Note: the PDK is modified. The flow below ran on IHP SG13G2 with a modified .lib file, in which the cells' delays, pin capacitances and power were randomly rescaled. The results are therefore not those of the original IHP SG13G2. The other PDK files (.lef, .gds, wire RC) are unchanged.

File: src/rtl/fetch_unit.sv
// Instruction fetch stage: drives the block ROM read port and presents
// instruction/PC pairs to decode over valid/ready, with redirect and misalignment fault.
module fetch_unit #(
  parameter int unsigned AW       = 10,
  parameter int unsigned DW       = 32,
  parameter logic [31:0] RESET_PC = 32'h0000_0000
) (
  input  logic          i_clk,
  input  logic          i_rst_n,
  output logic          o_rom_en,
  output logic [AW-1:0] o_rom_addr,
  input  logic [DW-1:0] i_rom_data,
  input  logic          i_redirect,
  input  logic [31:0]   i_redirect_pc,
  output logic          o_valid,
  input  logic          i_ready,
  output logic [DW-1:0] o_instr,
  output logic [31:0]   o_pc,
  output logic          o_fault
);

  typedef enum logic [1:0] {
    S_BOOT,
    S_RUN,
    S_FAULT
  } state_t;

  state_t      state, state_nxt;
  logic [31:0] r_pc, r_pc_nxt;
  logic [31:0] r_rsp_pc, r_rsp_pc_nxt;
  logic        r_rsp_valid, r_rsp_valid_nxt;
  logic        r_fault, r_fault_nxt;
  logic        advance;
  logic        redir_aligned;

  assign advance       = !r_rsp_valid || i_ready;
  assign redir_aligned = (i_redirect_pc[1:0] == 2'b00);

  always_comb begin
    state_nxt       = state;
    r_pc_nxt        = r_pc;
    r_rsp_pc_nxt    = r_rsp_pc;
    r_rsp_valid_nxt = r_rsp_valid;
    r_fault_nxt     = r_fault;
    o_rom_en        = 1'b0;
    o_rom_addr      = r_pc[AW+1:2];

    case (state)
      S_BOOT: begin
        state_nxt = S_RUN;
      end

      S_RUN, S_FAULT: begin
        if (i_redirect) begin
          // Redirect wins over stalls; any word presented this cycle is void.
          if (redir_aligned) begin
            o_rom_en        = 1'b1;
            o_rom_addr      = i_redirect_pc[AW+1:2];
            r_rsp_pc_nxt    = i_redirect_pc;
            r_rsp_valid_nxt = 1'b1;
            r_pc_nxt        = i_redirect_pc + 32'd4;
            r_fault_nxt     = 1'b0;
            state_nxt       = S_RUN;
          end else begin
            r_rsp_pc_nxt    = i_redirect_pc;
            r_rsp_valid_nxt = 1'b0;
            r_fault_nxt     = 1'b1;
            state_nxt       = S_FAULT;
          end
        end else if (state == S_RUN && advance) begin
          o_rom_en        = 1'b1;
          r_rsp_pc_nxt    = r_pc;
          r_rsp_valid_nxt = 1'b1;
          r_pc_nxt        = r_pc + 32'd4;
        end
      end

      default: begin
        state_nxt = S_BOOT;
      end
    endcase
  end

  always_ff @(posedge i_clk or negedge i_rst_n) begin
    if (!i_rst_n) begin
      state       <= S_BOOT;
      r_pc        <= RESET_PC;
      r_rsp_pc    <= RESET_PC;
      r_rsp_valid <= 1'b0;
      r_fault     <= 1'b0;
    end else begin
      state       <= state_nxt;
      r_pc        <= r_pc_nxt;
      r_rsp_pc    <= r_rsp_pc_nxt;
      r_rsp_valid <= r_rsp_valid_nxt;
      r_fault     <= r_fault_nxt;
    end
  end

  // While stalled the ROM is not enabled, so its data register keeps o_instr stable.
  assign o_valid = r_rsp_valid;
  assign o_pc    = r_rsp_pc;
  assign o_instr = i_rom_data;
  assign o_fault = r_fault;

endmodule

File: config.mk
export PLATFORM = ihp-sg13g2
export DESIGN_NAME = fetch_unit
export DESIGN_NICKNAME = d
export VERILOG_FILES = /design/src/rtl/fetch_unit.sv
export SDC_FILE = /design/constraint.sdc
export NUM_CORES = 1
export LEC_CHECK = 0
export BUFFER_PORTS_ARGS = -buffer_cell sg13g2_buf_2
export CORE_AREA = 30 30 173 176
export DETAILED_ROUTE_END_ITERATION = 7
export DIE_AREA = 0 0 203 206
export GPL_ROUTABILITY_DRIVEN = 1
export LIB_FILES = /design/modified/sg13g2_stdcell_typ_1p20V_25C.lib
export PLACE_DENSITY_LB_ADDON = 0.25
export SLEW_MARGIN = 10
export SYNTH_ARGS = -nofsm -noshare
export SYNTH_HDL_FRONTEND = slang
export SYNTH_SLANG_ARGS = --single-unit
File: constraint.sdc
create_clock -name i_clk -period 1.6 [get_ports i_clk]
set_input_delay 0.16 -clock i_clk [delete_from_list [all_inputs] [get_ports i_clk]]
set_output_delay 0.16 -clock i_clk [all_outputs]
set_load 0.01 [all_outputs]
File: ihp-sg13g2_excerpts/config.mk
# From ihp-sg13g2/config.mk (excerpt)
# The design's config.mk overrides what is set with ?=.
export DONT_USE_CELLS += \
sg13g2_lgcp_1 \
sg13g2_sighold \
sg13g2_slgcp_1 \
sg13g2_dfrbp_2
export IO_PLACER_V ?= Metal2
export IO_PLACER_H ?= Metal3
export MIN_ROUTING_LAYER    ?= Metal2
export MAX_ROUTING_LAYER    ?= Metal5
File: ihp-sg13g2_excerpts/tech.lef
# From ihp-sg13g2/lef/sg13g2_tech.lef (excerpt)
LAYER Metal2
  TYPE ROUTING ;
  DIRECTION VERTICAL ;
  PITCH 0.48 ;
  WIDTH 0.20 ;
END Metal2
LAYER Metal3
  TYPE ROUTING ;
  DIRECTION HORIZONTAL ;
  PITCH 0.42 ;
  WIDTH 0.20 ;
END Metal3
LAYER Metal4
  TYPE ROUTING ;
  DIRECTION VERTICAL ;
  PITCH 0.48 ;
  WIDTH 0.20 ;
END Metal4
LAYER Metal5
  TYPE ROUTING ;
  DIRECTION HORIZONTAL ;
  PITCH 0.42 ;
  WIDTH 0.20 ;
END Metal5
# From ihp-sg13g2/lef/sg13g2_stdcell.lef (excerpt)
SITE CoreSite
  CLASS CORE ;
  SIZE 0.48 BY 3.78 ;
END CoreSite
File: ihp-sg13g2_excerpts/setRC.tcl
# From ihp-sg13g2/setRC.tcl (excerpt)
# kohm/um and pF/um, for estimates until the routed wires are extracted.
set_layer_rc -layer Metal2 -resistance 2.53519E-03 -capacitance 1.69121E-04
set_layer_rc -layer Metal3 -resistance 1.54329E-03 -capacitance 1.82832E-04
set_layer_rc -layer Metal4 -resistance 6.31424E-04 -capacitance 1.66454E-04
set_layer_rc -layer Metal5 -resistance 6.84051E-04 -capacitance 8.57431E-05
set_wire_rc -signal -resistance 2.07259E-03 -capacitance 1.73072E-04
set_wire_rc -clock -resistance 2.48603E-03 -capacitance 1.44812E-04
File: ihp-sg13g2_excerpts/modified/cells.lib
/* modified .lib (not the original values) */
/* Excerpt of the modified library that the flow read. Cells: for some kinds of gate, the type with
   the most total area after synthesis (run 1). It also covers part of the worst setup path after
   layout (run 1). Some of that path's arcs have their delay table, with only the index points near
   the path's slews and loads. Where several tables fit an arc's edges, the slowest sets its delay;
   tables that set no delay on this path are left out. Further tables are examples, with their first
   few index points only. Other cells, attributes and tables are omitted. */
/* /design/modified/sg13g2_stdcell_typ_1p20V_25C.lib (modified) */
library (sg13g2_stdcell_typ_1p20V_25C) {
  delay_model : table_lookup;
  capacitive_load_unit (1,pf);
  leakage_power_unit : "1pW";
  time_unit : "1ns";
  voltage_unit : "1V";
  input_threshold_pct_fall : 50;
  input_threshold_pct_rise : 50;
  nom_voltage : 1.2;
  output_threshold_pct_fall : 50;
  output_threshold_pct_rise : 50;
  slew_lower_threshold_pct_fall : 20;
  slew_lower_threshold_pct_rise : 20;
  slew_upper_threshold_pct_fall : 80;
  slew_upper_threshold_pct_rise : 80;
  power_lut_template (POWER_7x7ds1) {
    variable_1 : input_transition_time;
    variable_2 : total_output_net_capacitance;
  }
  lu_table_template (TIMING_DELAY_7x7ds1) {
    variable_1 : input_net_transition;
    variable_2 : total_output_net_capacitance;
  }
  power_lut_template (passive_POWER_7x1ds1) {
    variable_1 : input_transition_time;
  }
  cell (sg13g2_a21oi_1) {
    area : 9.072;
    cell_leakage_power : 148.82;
    pin (Y) {
      direction : "output";
      function : "!((A1*A2)+B1)";
      max_capacitance : 0.3;
    }
    pin (A1) {
      direction : "input";
      capacitance : 0.00274267;
      rise_capacitance : 0.00271719;
      fall_capacitance : 0.00276815;
    }
    pin (A2) {
      direction : "input";
      capacitance : 0.00277504;
      rise_capacitance : 0.0028172;
      fall_capacitance : 0.00273288;
    }
    pin (B1) {
      direction : "input";
      capacitance : 0.00261924;
      rise_capacitance : 0.00268341;
      fall_capacitance : 0.00255509;
    }
  }
  cell (sg13g2_a22oi_1) {
    area : 10.8486;
    pin (Y) {
      direction : "output";
      function : "!((A1*A2)+(B1*B2))";
      max_capacitance : 0.3;
      timing () {
        related_pin : "B1";
        timing_sense : negative_unate;
        timing_type : combinational;
        when : "(A1 * !A2)";
        cell_fall (TIMING_DELAY_7x7ds1) {
          index_1 ("0.0186, 0.0966, 0.174");
          index_2 ("0.001, 0.0234, 0.039");
          values ( \
            "0.0318245, 0.107344, 0.159118", \
            "0.0527099, 0.137518, 0.189896", \
            "0.0654072, 0.163098, 0.217921" \
          );
        }
      }
    }
    pin (A1) {
      direction : "input";
      capacitance : 0.00282429;
      rise_capacitance : 0.00280332;
      fall_capacitance : 0.00284525;
    }
    pin (A2) {
      direction : "input";
      capacitance : 0.00281708;
      rise_capacitance : 0.00286382;
      fall_capacitance : 0.00277034;
    }
    pin (B1) {
      direction : "input";
      capacitance : 0.00276446;
      rise_capacitance : 0.0028893;
      fall_capacitance : 0.00263964;
    }
    pin (B2) {
      direction : "input";
      capacitance : 0.002744;
      rise_capacitance : 0.0028017;
      fall_capacitance : 0.00268632;
    }
  }
  cell (sg13g2_and2_1) {
    area : 9.072;
    cell_leakage_power : 162.38;
    pin (X) {
      direction : "output";
      function : "(A*B)";
      max_capacitance : 0.3;
      timing () {
        related_pin : "A";
        timing_sense : positive_unate;
        timing_type : combinational;
        cell_rise (TIMING_DELAY_7x7ds1) {
          index_1 ("0.0186, 0.0966, 0.174");
          index_2 ("0.001, 0.0234, 0.039");
          values ( \
            "0.0570158, 0.116171, 0.153755", \
            "0.084699, 0.144691, 0.18221", \
            "0.102865, 0.163568, 0.201281" \
          );
        }
      }
    }
    pin (A) {
      direction : "input";
      capacitance : 0.00282224;
      rise_capacitance : 0.00282425;
      fall_capacitance : 0.00282022;
    }
    pin (B) {
      direction : "input";
      capacitance : 0.00281509;
      rise_capacitance : 0.00287434;
      fall_capacitance : 0.00275584;
    }
  }
  cell (sg13g2_buf_1) {
    area : 7.2576;
    cell_leakage_power : 144.515;
    pin (X) {
      direction : "output";
      function : "A";
      max_capacitance : 0.3;
    }
    pin (A) {
      direction : "input";
      capacitance : 0.00205968;
      rise_capacitance : 0.00208638;
      fall_capacitance : 0.00203299;
    }
  }
  cell (sg13g2_buf_2) {
    area : 9.072;
    pin (X) {
      direction : "output";
      function : "A";
      max_capacitance : 0.6;
      timing () {
        related_pin : "A";
        timing_sense : positive_unate;
        timing_type : combinational;
        cell_rise (TIMING_DELAY_7x7ds1) {
          index_1 ("0.0186, 0.0966");
          index_2 ("0.001, 0.0468");
          values ( \
            "0.0342017, 0.0769832", \
            "0.0570401, 0.100481" \
          );
        }
      }
    }
    pin (A) {
      direction : "input";
      capacitance : 0.00238353;
      rise_capacitance : 0.00242333;
      fall_capacitance : 0.00234372;
    }
  }
  cell (sg13g2_dfrbpq_1) {
    area : 48.9888;
    cell_leakage_power : 765.774;
    pin (Q) {
      direction : "output";
      function : "IQ";
      max_capacitance : 0.3;
      timing () {
        related_pin : "CLK";
        timing_sense : non_unate;
        timing_type : rising_edge;
        cell_rise (TIMING_DELAY_7x7ds1) {
          index_1 ("0.0186, 0.0966");
          index_2 ("0.001, 0.0234");
          values ( \
            "0.161001, 0.228203", \
            "0.199699, 0.267493" \
          );
        }
      }
    }
    pin (CLK) {
      direction : "input";
      capacitance : 0.00246502;
      rise_capacitance : 0.00264272;
      fall_capacitance : 0.00225769;
      internal_power () {
        rise_power (passive_POWER_7x1ds1) {
          index_1 ("0.0186, 0.0966, 0.174");
          values ( \
            "0.0108259, 0.0104473, 0.0104732" \
          );
        }
      }
    }
    pin (D) {
      direction : "input";
      capacitance : 0.00126346;
      rise_capacitance : 0.00125448;
      fall_capacitance : 0.00127245;
    }
    pin (RESET_B) {
      direction : "input";
      capacitance : 0.00452713;
      rise_capacitance : 0.00453597;
      fall_capacitance : 0.00451976;
    }
    ff (IQ,IQN) {
      clear : "RESET_B'";
      clocked_on : "CLK";
      next_state : "D";
    }
  }
  cell (sg13g2_inv_1) {
    area : 5.4432;
    cell_leakage_power : 89.4645;
    pin (Y) {
      direction : "output";
      function : "!(A)";
      max_capacitance : 0.3;
      timing () {
        related_pin : "A";
        timing_sense : negative_unate;
        timing_type : combinational;
        cell_rise (TIMING_DELAY_7x7ds1) {
          index_1 ("0.0966, 0.174");
          index_2 ("0.001, 0.0234");
          values ( \
            "0.0342567, 0.109546", \
            "0.042535, 0.138486" \
          );
        }
      }
    }
    pin (A) {
      direction : "input";
      capacitance : 0.00283878;
      rise_capacitance : 0.00289001;
      fall_capacitance : 0.00278755;
    }
  }
  cell (sg13g2_mux2_1) {
    area : 18.144;
    cell_leakage_power : 357.192;
    pin (X) {
      direction : "output";
      function : "(!S*A0)+(S*A1)";
      max_capacitance : 0.3;
      timing () {
        related_pin : "A0";
        timing_sense : positive_unate;
        timing_type : combinational;
        cell_rise (TIMING_DELAY_7x7ds1) {
          index_1 ("0.0186, 0.0966");
          index_2 ("0.001, 0.0234, 0.039");
          values ( \
            "0.0606548, 0.114873, 0.148953", \
            "0.08792, 0.142394, 0.176548" \
          );
        }
      }
      internal_power () {
        related_pin : "S";
        rise_power (POWER_7x7ds1) {
          index_1 ("0.0186, 0.0966, 0.174");
          index_2 ("0.001, 0.0234");
          values ( \
            "0.0143413, 0.0149426", \
            "0.014197, 0.0147678", \
            "0.0141477, 0.0146067" \
          );
        }
      }
    }
    pin (A0) {
      direction : "input";
      capacitance : 0.00250249;
      rise_capacitance : 0.00254071;
      fall_capacitance : 0.00246427;
    }
    pin (A1) {
      direction : "input";
      capacitance : 0.00259615;
      rise_capacitance : 0.00263421;
      fall_capacitance : 0.00255809;
    }
    pin (S) {
      direction : "input";
      capacitance : 0.00454528;
      rise_capacitance : 0.00458693;
      fall_capacitance : 0.00450363;
    }
  }
  cell (sg13g2_nand2_1) {
    area : 7.2576;
    cell_leakage_power : 94.2449;
    pin (Y) {
      direction : "output";
      function : "!(A*B)";
      max_capacitance : 0.3;
    }
    pin (A) {
      direction : "input";
      capacitance : 0.0026262;
      rise_capacitance : 0.00266415;
      fall_capacitance : 0.00258824;
    }
    pin (B) {
      direction : "input";
      capacitance : 0.00271009;
      rise_capacitance : 0.00281739;
      fall_capacitance : 0.00260278;
    }
  }
  cell (sg13g2_nand2b_1) {
    area : 9.072;
    pin (Y) {
      direction : "output";
      function : "!(!A_N*B)";
      max_capacitance : 0.3;
      timing () {
        related_pin : "A_N";
        timing_sense : positive_unate;
        timing_type : combinational;
        cell_fall (TIMING_DELAY_7x7ds1) {
          index_1 ("0.0186, 0.0966, 0.174");
          index_2 ("0.001, 0.0234, 0.039");
          values ( \
            "0.0526263, 0.133296, 0.187123", \
            "0.0796808, 0.160849, 0.214805", \
            "0.0964656, 0.177883, 0.231841" \
          );
        }
      }
    }
    pin (A_N) {
      direction : "input";
      capacitance : 0.00204038;
      rise_capacitance : 0.00206761;
      fall_capacitance : 0.00201316;
    }
    pin (B) {
      direction : "input";
      capacitance : 0.00275309;
      rise_capacitance : 0.00286078;
      fall_capacitance : 0.00264541;
    }
  }
  cell (sg13g2_nor2_1) {
    area : 7.2576;
    cell_leakage_power : 148.433;
    pin (Y) {
      direction : "output";
      function : "!(A+B)";
      max_capacitance : 0.3;
    }
    pin (A) {
      direction : "input";
      capacitance : 0.00234132;
      rise_capacitance : 0.00231938;
      fall_capacitance : 0.00236327;
    }
    pin (B) {
      direction : "input";
      capacitance : 0.00224768;
      rise_capacitance : 0.00230443;
      fall_capacitance : 0.00219091;
    }
  }
  cell (sg13g2_nor2b_2) {
    area : 12.7008;
    pin (Y) {
      direction : "output";
      function : "!(A+!B_N)";
      max_capacitance : 0.6;
      timing () {
        related_pin : "B_N";
        timing_sense : positive_unate;
        timing_type : combinational;
        cell_rise (TIMING_DELAY_7x7ds1) {
          index_1 ("0.0186, 0.0966, 0.174, 0.3294");
          index_2 ("0.001, 0.0468");
          values ( \
            "0.0675593, 0.184025", \
            "0.100262, 0.216829", \
            "0.121974, 0.239223", \
            "0.153851, 0.272475" \
          );
        }
      }
    }
    pin (A) {
      direction : "input";
      capacitance : 0.00436717;
      rise_capacitance : 0.00448754;
      fall_capacitance : 0.0042468;
    }
    pin (B_N) {
      direction : "input";
      capacitance : 0.00206396;
      rise_capacitance : 0.00209827;
      fall_capacitance : 0.00202966;
    }
  }
  cell (sg13g2_o21ai_1) {
    area : 9.072;
    cell_leakage_power : 125.374;
    pin (Y) {
      direction : "output";
      function : "!((A1+A2)*B1)";
      max_capacitance : 0.3;
      timing () {
        related_pin : "A1";
        timing_sense : negative_unate;
        timing_type : combinational;
        cell_rise (TIMING_DELAY_7x7ds1) {
          index_1 ("0.0186, 0.0966, 0.174");
          index_2 ("0.001, 0.0234");
          values ( \
            "0.062831, 0.210209", \
            "0.0896274, 0.24067", \
            "0.107051, 0.266739" \
          );
        }
      }
      internal_power () {
        related_pin : "B1";
        rise_power (POWER_7x7ds1) {
          index_1 ("0.0186, 0.0966, 0.174");
          index_2 ("0.001, 0.0234");
          values ( \
            "0.00186423, 0.00242956", \
            "0.00169541, 0.00216974", \
            "0.00185863, 0.00201051" \
          );
        }
      }
    }
    pin (A1) {
      direction : "input";
      capacitance : 0.00252866;
      rise_capacitance : 0.00259813;
      fall_capacitance : 0.00245919;
    }
    pin (A2) {
      direction : "input";
      capacitance : 0.00250545;
      rise_capacitance : 0.00264566;
      fall_capacitance : 0.00236525;
    }
    pin (B1) {
      direction : "input";
      capacitance : 0.00240722;
      rise_capacitance : 0.00247472;
      fall_capacitance : 0.00233973;
    }
  }
  cell (sg13g2_or2_1) {
    area : 9.072;
    cell_leakage_power : 183.832;
    pin (X) {
      direction : "output";
      function : "(A+B)";
      max_capacitance : 0.3;
      timing () {
        related_pin : "A";
        timing_sense : positive_unate;
        timing_type : combinational;
        cell_rise (TIMING_DELAY_7x7ds1) {
          index_1 ("0.0186, 0.0966");
          index_2 ("0.001, 0.0234, 0.039");
          values ( \
            "0.0518574, 0.112554, 0.152512", \
            "0.086048, 0.147226, 0.187233" \
          );
        }
      }
    }
    pin (A) {
      direction : "input";
      capacitance : 0.00278969;
      rise_capacitance : 0.00277901;
      fall_capacitance : 0.00280035;
    }
    pin (B) {
      direction : "input";
      capacitance : 0.00259575;
      rise_capacitance : 0.00265432;
      fall_capacitance : 0.00253716;
    }
  }
  cell (sg13g2_xor2_1) {
    area : 14.5152;
    cell_leakage_power : 345.608;
    pin (X) {
      direction : "output";
      function : "(A^B)";
      max_capacitance : 0.3;
      timing () {
        related_pin : "A";
        timing_sense : non_unate;
        timing_type : combinational;
        cell_rise (TIMING_DELAY_7x7ds1) {
          index_1 ("0.0186, 0.0966, 0.174");
          index_2 ("0.001, 0.0234, 0.039");
          values ( \
            "0.04933, 0.16016, 0.236068", \
            "0.0733653, 0.187964, 0.264119", \
            "0.088074, 0.211369, 0.288161" \
          );
        }
      }
    }
    pin (A) {
      direction : "input";
      capacitance : 0.00620489;
      rise_capacitance : 0.00627874;
      fall_capacitance : 0.00613103;
    }
    pin (B) {
      direction : "input";
      capacitance : 0.00554646;
      rise_capacitance : 0.00563411;
      fall_capacitance : 0.00545881;
    }
  }
}
(results with the modified .lib)
Cells and area after synthesis (run 1), for the excerpt's cell types

Instances and area:

| cell             | count | total area (sq um) |
|---|---|---|
| dfrbpq_1         | 68    | 3,331.2 |
| mux2_1           | 32    | 580.6 |
| o21ai_1          | 58    | 526.2 |
| buf_1            | 63    | 457.2 |
| nand2_1          | 52    | 377.4 |
| a21oi_1          | 40    | 362.9 |
| a22oi_1          | 24    | 260.4 |
| xor2_1           | 16    | 232.2 |
| and2_1           | 22    | 199.6 |
| nor2_1           | 24    | 174.2 |
| nand2b_1         | 14    | 127.0 |
| inv_1            | 14    | 76.2 |
| buf_2            | 5     | 45.4 |
| or2_1            | 5     | 45.4 |
| nor2b_2          | 1     | 12.7 |
| other types (17) | 104   | 1,250.1 |
| all cells        | 542   | 8,058.7 |

Cell delays on the worst setup path of the routed design (run 1)

With extracted wires. A load is pins plus wire; the timer also models wire resistance, so a delay can differ from the table's value at that load.

Path type: flip-flop to output port
Launch clock arrival: 0.1651 ns

Arc by arc:

| cell     | pins     | edge in and out | wire delay to the input (ns) | input slew (ns) | load capacitance (pF) | cell delay (ns) | arrival at the output (ns) |
|---|---|---|---|---|---|---|---|
| dfrbpq_1 | CLK -> Q | rise -> rise    | 0.0000                       | 0.0142          | 0.0215                | 0.2202          | 0.3853 |
| nor2b_2  | B_N -> Y | rise -> rise    | 0.0004                       | 0.0974          | 0.0245                | 0.1602          | 0.5458 |
| a22oi_1  | B1 -> Y  | rise -> fall    | 0.0003                       | 0.1046          | 0.0289                | 0.1584          | 0.7044 |
| nand2b_1 | A_N -> Y | fall -> fall    | 0.0001                       | 0.1496          | 0.0208                | 0.1627          | 0.8673 |
| inv_1    | A -> Y   | fall -> rise    | 0.0003                       | 0.1222          | 0.0060                | 0.0555          | 0.9230 |
| buf_1    | A -> X   | rise -> rise    | 0.0000                       | 0.0430          | 0.0437                | 0.1110          | 1.0340 |
| buf_1    | A -> X   | rise -> rise    | 0.0004                       | 0.1116          | 0.0342                | 0.1116          | 1.1461 |
| buf_2    | A -> X   | rise -> rise    | 0.0011                       | 0.0887          | 0.0143                | 0.0672          | 1.2144 |

Arrival: 1.2147 ns
Required time: 1.4400 ns
Path slack: 0.2253 ns

(results with the modified .lib)
==> summary.txt, run 1 <==
Status
  • Outcome: complete, but fails checks
  • Failing checks: max-fanout violations

Synthesis
  • Ys Warns: 1
  • Most frequent cell after synthesis: dfrbpq_1
  • Compound-Gate Fraction of Synth Area: between 10% and 20%
  • Largest family of logic cells by synthesized area: simple AND/OR/NAND/NOR gates
  • Synth top cells by count: dfrbpq_1, buf_1, o21ai_1, nand2_1, a21oi_1
  • Mux contribution to synthesized area: 7.20%
  • XOR/XNOR Fraction of Synth Area: 4.50%
  • Mean Syn Cell Area: approximately 15 um2
  • Synth Cell Area: 8060 um2
  • Synth cell types: 32
  • Most used DFF post-synth: dfrbpq_1
  • Syn_nets: 610
  • Top post-synthesis cells by area: dfrbpq_1, mux2_1, o21ai_1, buf_1, nand2_1
  • #FFs+latches synth: between 60 and 70
  • Post-Syn Instances: 542
  • Area leader, netlist: dfrbpq_1
  • Simple-Gate Fraction of Synth Area: 22.4%
  • Sequential share of the synthesized area: 41.3%
  • Yosys top cell area share: between 40% and 50%

Layout
  • Non-Filler Instances: 643
  • Share of layout cells above drive strength 1: 18.8%
  • Ant diodes: 0
  • Fin nets: ~700
  • Multi-input combinational cell area: 4060 um2
  • Area grow syn2layout: 18.0%
  • Register area: 3330 um2
  • Layout Utilization: 46.4%
  • Fillcell total: 1,262

Global route
  • First-pass GRT wire length: 29,500 um
  • Initial antenna violation count: 0
  • Largest net degree at the start of global routing: 17
  • Global-route usage over all layers: 6.22%
  • GRT Residual Overflow: 0
  • Vias in the first global route: 4,310

Setup path
  • CP Capture Type: primary output
  • Critical path class: register to primary output
  • Depth of the worst register-to-register path: 8
  • Reg-to-Reg End: r_pc[16]
  • Crit path DAT: 1210 ps
  • Crit-path max FO: 7
  • Reg-to-reg slack, setup: 240 ps
  • Critical Path RT: 1440 ps
  • Startpoint types: register
  • Worst reg2reg path startpoint: r_pc[2]

CTS
  • Root buf cell: buf_8
  • H-tree depth: 4
  • CTS tree: built
  • Clk pin slew, worst setup/hold paths: 10 ps
  • Worst-Skew Late Latency: 170 ps
  • CTS Sinks: 68
  • Max Buffers Root-to-Sink: 2
  • TritonCTS Buffers: 17
  • Post-CTS Setup Bufs: 0

STA
  • Worst slew pin tran: 229 ps
  • Crit share post-route: ~86%
  • Relative slew slack: between 90 and 100%
  • WHS: 177 ps
  • Final slew viol count: 0
  • Clock skew: 8.31 ps
  • Tmin final: 1370 ps
  • Hold Vio Cnt, Final: 0
  • RSZ-0062 raised after global routing: false
  • Fmax: 727 MHz
  • Final setup TNS: 0 ps
  • Max-fanout violation count: 1
  • Final setup vio count: 0

Floorplan
  • Die Span X: about 200 um
  • Die Ht: 206 um
  • Tapcell count: 0
  • Die ar.: 41,800 um2
  • Row count: 38
  • Core footprint: about 20,000 um2
  • Initial Utilization: about two fifths
  • I/O Pins: 145

Drt
  • Post-route antenna net violation count: 0
  • Via count: 4,108
  • DR WL/cell: 30.4 um
  • # DRC: 0
  • Vias per cell: roughly 6.4
  • 1st-pass router iterations: 4
  • Final wirelength: 19,500 um
  • Initial DRC Count: 223

Pwr
  • Cell internal pwr: 0.00748 W
  • Flop pwr share: a little under two fifths
  • Peak VDD IR: 14.2 mV
  • Power Total: approximately 0.0097 W
  • Combinational power share: 29.8%
  • Switching part of the total: between 20% and 30%
  • Clock power frac: 31.9%
  • P_leak: between 1000 and 1500 nW
  • PD cells: ~1000 nW/um2
  • Switching power: roughly 0.0022 W

Job
  • Max-cap violations: 0

Min path
  • Hold Crit Class: primary input to async pin

Placed design
  • Port bufs: 80
  • Cell count after placement: 614
  • GP Congestion: 0.522
  • Hpwl dp: 15,600 um
## per-stage QoR
stage          instance area [um2]  setup slack (ps)
2_1_floorplan                 8060               505
3_3_place_gp                  8650               231
3_5_place_dp                  8650               207
4_1_cts                       9510               137
5_1_grt                       9510              75.6
6_report                      9510               225
## final cells by class
| class | instances | share of cell area, % |
|---|---|---|
| Multi-Input combinational cell | 390 | 42.7 |
| Sequential cell | 68 | 35.0 |
| Timing Repair Buffer | 142 | 12.4 |
| Clock buffer | 29 | 9.02 |
| Inverter | 14 | 0.801 |
## routing by layer
layer	global-route usage (%)	wire [um]
Metal5	0	0
Metal4	0.392	649
Metal3	10.4	9150
Metal2	14.6	9750
## power by group through the flow
stage,combinational [W],clock (W),sequential [W]
after global placement,0.00289,0,0.00370
after detailed placement,0.00293,0,0.00372
after floorplan,0.00178,0,0.00369
after global routing,0.00320,0.00320,0.00379
final,0.00289,0.00310,0.00371
after CTS,0.00294,0.00313,0.00372
## placed cells by master, fill, tap and decap left out, drive strengths merged
master and count:
a21o 6, a21oi 40, a221oi 6, a22oi 24
and2 22, and3 3, and4 3, buf 171
dfrbpq 68, inv 14, mux2 32, nand2 53
nand2b 15, nand3 19, nand3b 5, nand4 12
nor2 24, nor2b 18, nor3 13, nor4 6
o21ai 58, or2 5, or4 1, xnor2 9
xor2 16
## worst max-delay path, stage by stage, from the launching register on
cell      delay [ps]
dfrbpq_1         220
nor2b_2          160
a22oi_1          160
nand2b_1         160
inv_1             60
buf_1            110
buf_1            110
buf_2             70
## flip-flops by register name, summed over array words and instances (netlist names)
signal,flops
state,2
o_pc,32
o_valid,1
r_pc,32
o_fault,1
## timing repair
item,in CTS,in global routing
hold buffers,0,0
resized for setup,0,1
endpoints found under the setup margin,0,1
## cell families (layout without fill, tap and decap cells)
kind of cell | count (synthesis) | in the layout
buffers and inverters | 84 | 185
flip-flops | 68 | 68
XOR/XNOR | 25 | 25
multiplexers | 32 | 32
AND/OR/NAND/NOR | 199 | 199
AO/OA/AOI/OAI | 134 | 134
## worst max path at each step
stage | from | end | slack [ps]
2_1_floorplan | i_redirect | r_pc[23] | 510
3_3_place_gp | i_redirect | r_pc[31] | 230
3_5_place_dp | i_redirect | r_pc[31] | 210
4_1_cts | state[0] | o_rom_en | 140
5_1_grt | state[0] | o_rom_en | 80
6_report | state[0] | o_rom_en | 230
Power figures use the tool's default switching activity.
==> run 2, diff against run 1 <==
- clock period: 1.6 -> 1.35 ns (I/O delays scaled with it)
(results with the modified .lib)
==> run 2 against run 1 <==
The flow still finishes with violations (max-fanout violations). Hold slack worse by 25 ps. Largest cell class unchanged. Critical endpoint is now o_rom_addr[7]. Largest power group unchanged. Via count up 3.1%. Die area unchanged. Global-route usage about the same. Cell count up 3.0%.
==> summary.txt, run 2 (synthesis gave the netlist of run 1 again) <==
STA
  • Worst slew pin tran: 205 ps (-23.8 ps)
  • Fmax: slightly above 800 MHz
  • Relative slew slack: 91.8% (+0.95 points)
  • Crit share post-route: between 80% and 90%
  • Final setup vio count: 0 (unchanged)
  • Hold Vio Cnt, Final: 0 (unchanged)
  • Final slew viol count: 0 (unchanged)
  • Final setup TNS: 0 ps (unchanged)
  • Max-fanout violation count: 1 (unchanged)
  • Clock skew: 14.0 ps (+5.72 ps)
  • Tmin final: roughly 1200 ps
  • RSZ-0062 raised after global routing: false
  • Final setup margin: 144 ps (-81.4 ps)

Layout
  • Area grow syn2layout: 19.9%
  • Fin nets: 720 (+2.7%)
  • Most frequent cells in the layout: buf_2, buf_1, dfrbpq_1, o21ai_1, nand2_1
  • Ant diodes: 0 (unchanged)
  • Most common cell after layout, fill and taps aside: buf_2
  • Share of layout cells above drive strength 1: 19.6% (+0.82 points)
  • Post-route cell area: 9670 um2 (+1.6%)
  • Non-Filler Instances: 662 (+3.0%)

Placed design
  • GP Congestion: 0.527 (+0.94%)
  • Post-place setup slack: 67.7 ps (-139 ps)
  • Hpwl dp: 15,800 um (+1.3%)
  • Port bufs: 80 (unchanged)
  • Cell count after placement: 630 (+2.6%)
  • Placed inst area: 8780 um2 (+1.5%)

Global route
  • GRT Residual Overflow: 0 (unchanged)
  • Initial antenna violation count: 0 (unchanged)
  • Global-route usage over all layers: 6.24% (+0.023 points)
  • First-pass GRT wire length: 29,800 um (+1.0%)
  • Largest net degree at the start of global routing: 17 (unchanged)
  • Vias in the first global route: 4,324 (+0.32%)

CTS
  • Root buf cell: buf_8
  • TritonCTS Buffers: 17 (unchanged)
  • CTS tree: built
  • Clk pin slew, worst setup/hold paths: 10 ps (about the same)
  • CTS Sinks: 68 (unchanged)
  • H-tree depth: 4 (unchanged)
  • Max Buffers Root-to-Sink: 2 (unchanged)
  • Worst-Skew Late Latency: 170 ps (about the same)

Floorplan
  • I/O Pins: 145 (unchanged)
  • Die ar.: 41,800 um2 (unchanged)
  • Tapcell count: 0 (unchanged)
  • Core footprint: 20,500 um2 (unchanged)
  • Row count: 38 (unchanged)
  • Initial Utilization: 39.4% (unchanged)
  • Die Ht: 206 um (unchanged)
  • Die Span X: 203 um (unchanged)

Drt
  • Initial DRC Count: 191 (-14%)
  • DR WL/cell: 29.8 um (-2.0%)
  • # DRC: 0 (unchanged)
  • Final wirelength: 19,700 um (+0.93%)
  • Via count: 4,237 (+3.1%)
  • Vias per cell: 6.40 (+0.18%)
  • 1st-pass router iterations: 5 (+1)
  • Post-route antenna net violation count: 0 (unchanged)

Setup path
  • Critical Path RT: 1220 ps (-220 ps)
  • Critical path class: register to primary output
  • Depth of the worst register-to-register path: 8 (unchanged)
  • CP max stage cell: dfrbpq_1
  • Delay-heaviest family, CP: simple AND/OR/NAND/NOR gates
  • CP Capture Type: primary output
  • Worst reg2reg path startpoint: r_pc[10]
  • Startpoint types: register
  • Crit path DAT: 1070 ps (-140 ps)
  • CP cell instances: xor2_1, nand2_1, nor2b_2, buf_2, nand2_1, o21ai_1, buf_2
  • Reg-to-reg slack, setup: 150 ps (-90 ps)
  • Reg-to-Reg End: r_pc[19]
  • Worst path depth: 7 (unchanged)
  • Crit path largest cell delay: 220 ps (about the same)
  • Crit-path max FO: 8 (+1)
  • Worst path bufs/invs: 2 (-2)

Pwr
  • P_leak: 1050 nW (-0.74%)
  • PD cells: 1200 nW/um2 (+17%)
  • Peak VDD IR: 11.5 mV (-19%)
  • Power Total: 0.0116 W (+19%)

Min path
  • Hold Crit Class: primary input to async pin

Job
  • Max-cap violations: 0 (unchanged)

Status
  • Failing checks: max-fanout violations
  • Outcome: complete, but fails checks
[run 2: changes by cell type in the layout (fill, tap and decap cells not counted)]
cell / before / now
buf_1: 58 / 69
buf_2: 96 / 104
nor2_1: 24 / 23
nor2_2: 0 / 1
[run 2: cell type report]
| class | count | area, um2 |
|---|---|---|
| inverters | 14 | 76.2 |
| fillers | 1242 | 10800 |
| flip-flops and latches | 68 | 3330 |
| clock buffers | 29 | 858 |
| repair buffers | 161 | 1340 |
| multi-input cells | 390 | 4070 |
[run 2: worst max-delay path by stage]
| stage | startpoint | endpoint |
|---|---|---|
| final | state[0] | o_rom_addr[7] |
| after CTS | state[0] | o_rom_addr[7] |
| after global routing | r_pc[18] | r_pc[20] |
| after global placement | i_redirect | r_pc[24] |
| after detailed placement | i_redirect | r_pc[23] |
| after floorplan | i_redirect | r_pc[23] |
[run 2: per-layer routing]
metal   global-route usage (%)  vias to the layer above  wire length, um  part of all wire (%)
Metal1                       -                     2148                -                     -
Metal2                    14.8                     1933             9490                    48
Metal3                    10.4                      156             9310                    47
Metal4                   0.286                        0              930                   4.7
Metal5                       0                        -                0                     0
[run 2: report_power, final]
part	total [W]	internal, W	switching, W
Combinational	0.00354	0.00201	0.00153
Clock	0.00367	0.00296	0.000710
Sequential	0.00437	0.00397	0.000398
Total	0.0116	0.00894	0.00264
[run 2: through the flow]
stage | hold WS [ps] | util (%)
finish | 152 | 47.2
global route | 109 | 47.2
CTS | 140 | 47.1
detailed placement | 261 | 42.9
global placement | 262 | 42.9
floorplan | 235 | -
[run 2: repair_timing]
| action | in CTS | in global routing |
|---|---|---|
| endpoints found under the setup margin | 0 | 5 |
| setup buffers | 0 | 3 |
| hold endpoints to repair | 0 | 0 |
| resized for setup | 0 | 2 |
| hold buffers | 0 | 0 |
==> run 3, diff against run 2 <==
- CELL_PAD_IN_SITES_DETAIL_PLACEMENT: default -> 0
- CELL_PAD_IN_SITES_GLOBAL_PLACEMENT: default -> 1
- CORE_AREA: 30 30 173 176 -> 30 30 172 175
- DIE_AREA: 0 0 203 206 -> 0 0 202 205
(results with the modified .lib)
==> run 3 against run 2 <==
The run still ends with max-fanout violations unresolved. Global-route usage barely moved. Hold slack improved by 12 ps. Power down 0.33%. Non-clock buffer count fell by 4. Clock power hardly changed. Die area down 0.98%. Critical endpoint is now r_pc[24]. Largest power group unchanged.
==> summary.txt, run 3 (synthesis gave the netlist of run 1 again) <==
CTS
  • Clk pin slew, worst setup/hold paths: 10 ps (about the same)
  • Worst-Skew Late Latency: 170 ps (about the same)
  • Max Buffers Root-to-Sink: 2 (unchanged)
  • CTS Sinks: 68 (unchanged)
  • TritonCTS Buffers: 17 (unchanged)
  • H-tree depth: 4 (unchanged)
  • Root buf cell: buf_8
  • CTS tree: built
  • Hold_buf cts: 0 (unchanged)

Job
  • Max-cap violations: 0 (unchanged)

Floorplan
  • Initial Utilization: 39.6% (+0.27 points)
  • I/O Pins: 145 (unchanged)
  • Die Ht: 205 um (-0.49%)
  • Row count: 38 (unchanged)
  • Die ar.: 41,400 um2 (-0.98%)
  • Tapcell count: 0 (unchanged)
  • Die Span X: 202 um (-0.49%)
  • Core footprint: 20,300 um2 (-0.67%)

STA
  • Final setup margin: 120 ps (-23.6 ps)
  • Clock skew: 11.3 ps (-2.74 ps)
  • Fmax: 813 MHz (-1.9%)
  • Final slew viol count: 0 (unchanged)
  • Relative slew slack: 92.6% (+0.80 points)
  • Tmin final: 1230 ps (+23.6 ps)
  • RSZ-0062 raised after global routing: false
  • Hold Vio Cnt, Final: 0 (unchanged)
  • Crit share post-route: 91.1% (+1.7 points)
  • Final setup vio count: 0 (unchanged)
  • WHS: 164 ps (+12.1 ps)
  • Max-fanout violation count: 1 (unchanged)
  • Worst slew pin tran: 185 ps (-20.0 ps)

Global route
  • Largest net degree at the start of global routing: 17 (unchanged)
  • Vias in the first global route: 4,300 (-0.56%)
  • First-pass GRT wire length: 29,400 um (-1.4%)
  • Initial antenna violation count: 0 (unchanged)
  • GRT Residual Overflow: 0 (unchanged)
  • Global-route usage over all layers: 6.26% (+0.021 points)

Layout
  • Most common cell after layout, fill and taps aside: buf_2
  • Layout Utilization: 47.3% (+0.11 points)
  • Post-route cell area: 9630 um2 (-0.43%)
  • Non-Filler Instances: 658 (-0.60%)
  • Fin nets: 716 (-0.56%)
  • Share of layout cells above drive strength 1: 19.0% (-0.64 points)
  • Most frequent cells in the layout: buf_2, dfrbpq_1, buf_1, o21ai_1, nand2_1
  • Area grow syn2layout: 19.4%
  • Ant diodes: 0 (unchanged)

Setup path
  • CP cell instances: nand3b_1, a22oi_1, nand3b_1, buf_2, buf_1, nor2_1, buf_1, a21oi_1, o21ai_1, nand2_1
  • CP max stage cell: dfrbpq_1
  • Delay-heaviest family, CP: simple AND/OR/NAND/NOR gates
  • Critical Path RT: 1400 ps (+180 ps)
  • Crit path largest cell delay: 220 ps (about the same)
  • Worst path bufs/invs: 3 (+1)
  • Crit path DAT: 1280 ps (+210 ps)
  • CP Capture Type: register
  • Startpoint types: register
  • Crit-path max FO: 7 (-1)
  • Critical path class: register to register

Pwr
  • PD cells: 1200 nW/um2 (+0.10%)
  • Cell internal pwr: 0.00893 W (about the same)
  • Combinational power share: 30.4% (-0.2 points)
  • P_leak: 1040 nW (-0.76%)
  • Flop pwr share: 37.9% (+0.2 points)
  • Switching part of the total: 22.6% (-0.20 points)
  • Switching power: 0.00261 W (-1.2%)
  • Peak VDD IR: 15.0 mV (+30%)
  • Clock power frac: 31.7% (about the same)

Drt
  • Initial DRC Count: 216 (+13%)
  • Vias per cell: 6.28 (-1.9%)
  • Post-route antenna net violation count: 0 (unchanged)
  • DR WL Metal4: 547 um (-41%)
  • Final wirelength: 19,500 um (-1.2%)
  • Via count: 4,133 (-2.5%)
  • Metal3 WL: 8900 um (-4.4%)
  • # DRC: 0 (unchanged)
  • DRT Metal2 WL: 10,000 um (+5.9%)
  • DR WL/cell: 29.6 um (-0.55%)
  • 1st-pass router iterations: 5 (unchanged)

Min path
  • Hold Crit Class: primary input to register

Placed design
  • GP Congestion: 0.514 (-2.4%)
  • Cell count after placement: 626 (-0.63%)
  • Placed inst area: 8750 um2 (-0.37%)
  • Hpwl dp: 15,700 um (-0.20%)
  • Port bufs: 80 (unchanged)
  • Post-place setup slack: -6.46 ps (-74.1 ps)

Status
  • Failing checks: max-fanout violations
  • Outcome: complete, but fails checks
## run 3: cell types whose count changed in the layout (fill, tap and decap cells not counted), sizes merged
cell / previous run / this run
buf: 190 / 186
## run 3: path summary, 6_finish.rpt
path                                   start       end  cells past startpoint  slack, ps
max in group asynchronous            i_rst_n  r_pc[26]                      3        860
min                        i_redirect_pc[19]  r_pc[19]                      3        160
max                                 r_pc[14]  r_pc[24]                     10        120
min reg2reg                          r_pc[0]   r_pc[0]                      1        270
max reg2reg                         r_pc[14]  r_pc[24]                     10        120
min in group asynchronous            i_rst_n  r_pc[31]                      2        240
## run 3: final cells by class
class                   count  area (um2)
clock buffers              29         858
multi-input cells         390        4060
repair buffers            157        1300
flip-flops and latches     68        3330
fillers                  1231       10700
inverters                  14        76.2
## run 3: through the flow
step	setup TNS [ps]	total power (W)
2_1_floorplan	0	0.00648
3_3_place_gp	0	0.00785
3_5_place_dp	-6.46	0.00791
4_1_cts	0	0.0116
5_1_grt	0	0.0121
6_report	0	0.0115
## run 3: power by group through the flow
stage                     clock (W)  sequential [W]  combinational, W
after CTS                   0.00370         0.00438           0.00355
after detailed placement          0         0.00438           0.00353
after global routing        0.00378         0.00446           0.00390
after global placement            0         0.00435           0.00350
final                       0.00366         0.00437           0.00351
after floorplan                   0         0.00438           0.00210
## run 3: worst register-to-register path, stage delays in order, from the launching register on
cell	delay [ps]
dfrbpq_1	220
nand3b_1	110
a22oi_1	120
nand3b_1	90
buf_2	80
buf_1	60
nor2_1	160
buf_1	80
a21oi_1	50
o21ai_1	100
nand2_1	50
## run 3: timing repair
action	in CTS	in global routing
setup endpoints to repair	0	6
setup buffers	0	3
gates resized for setup	0	0
## run 3: per-layer routing
layer	vias to the layer above	GRT usage, %	part of all wire [%]
Metal3	97	10.2	46
Metal2	1895	15.2	52
Metal5	-	0	0
Metal4	0	0.160	2.8
Metal1	2141	-	-
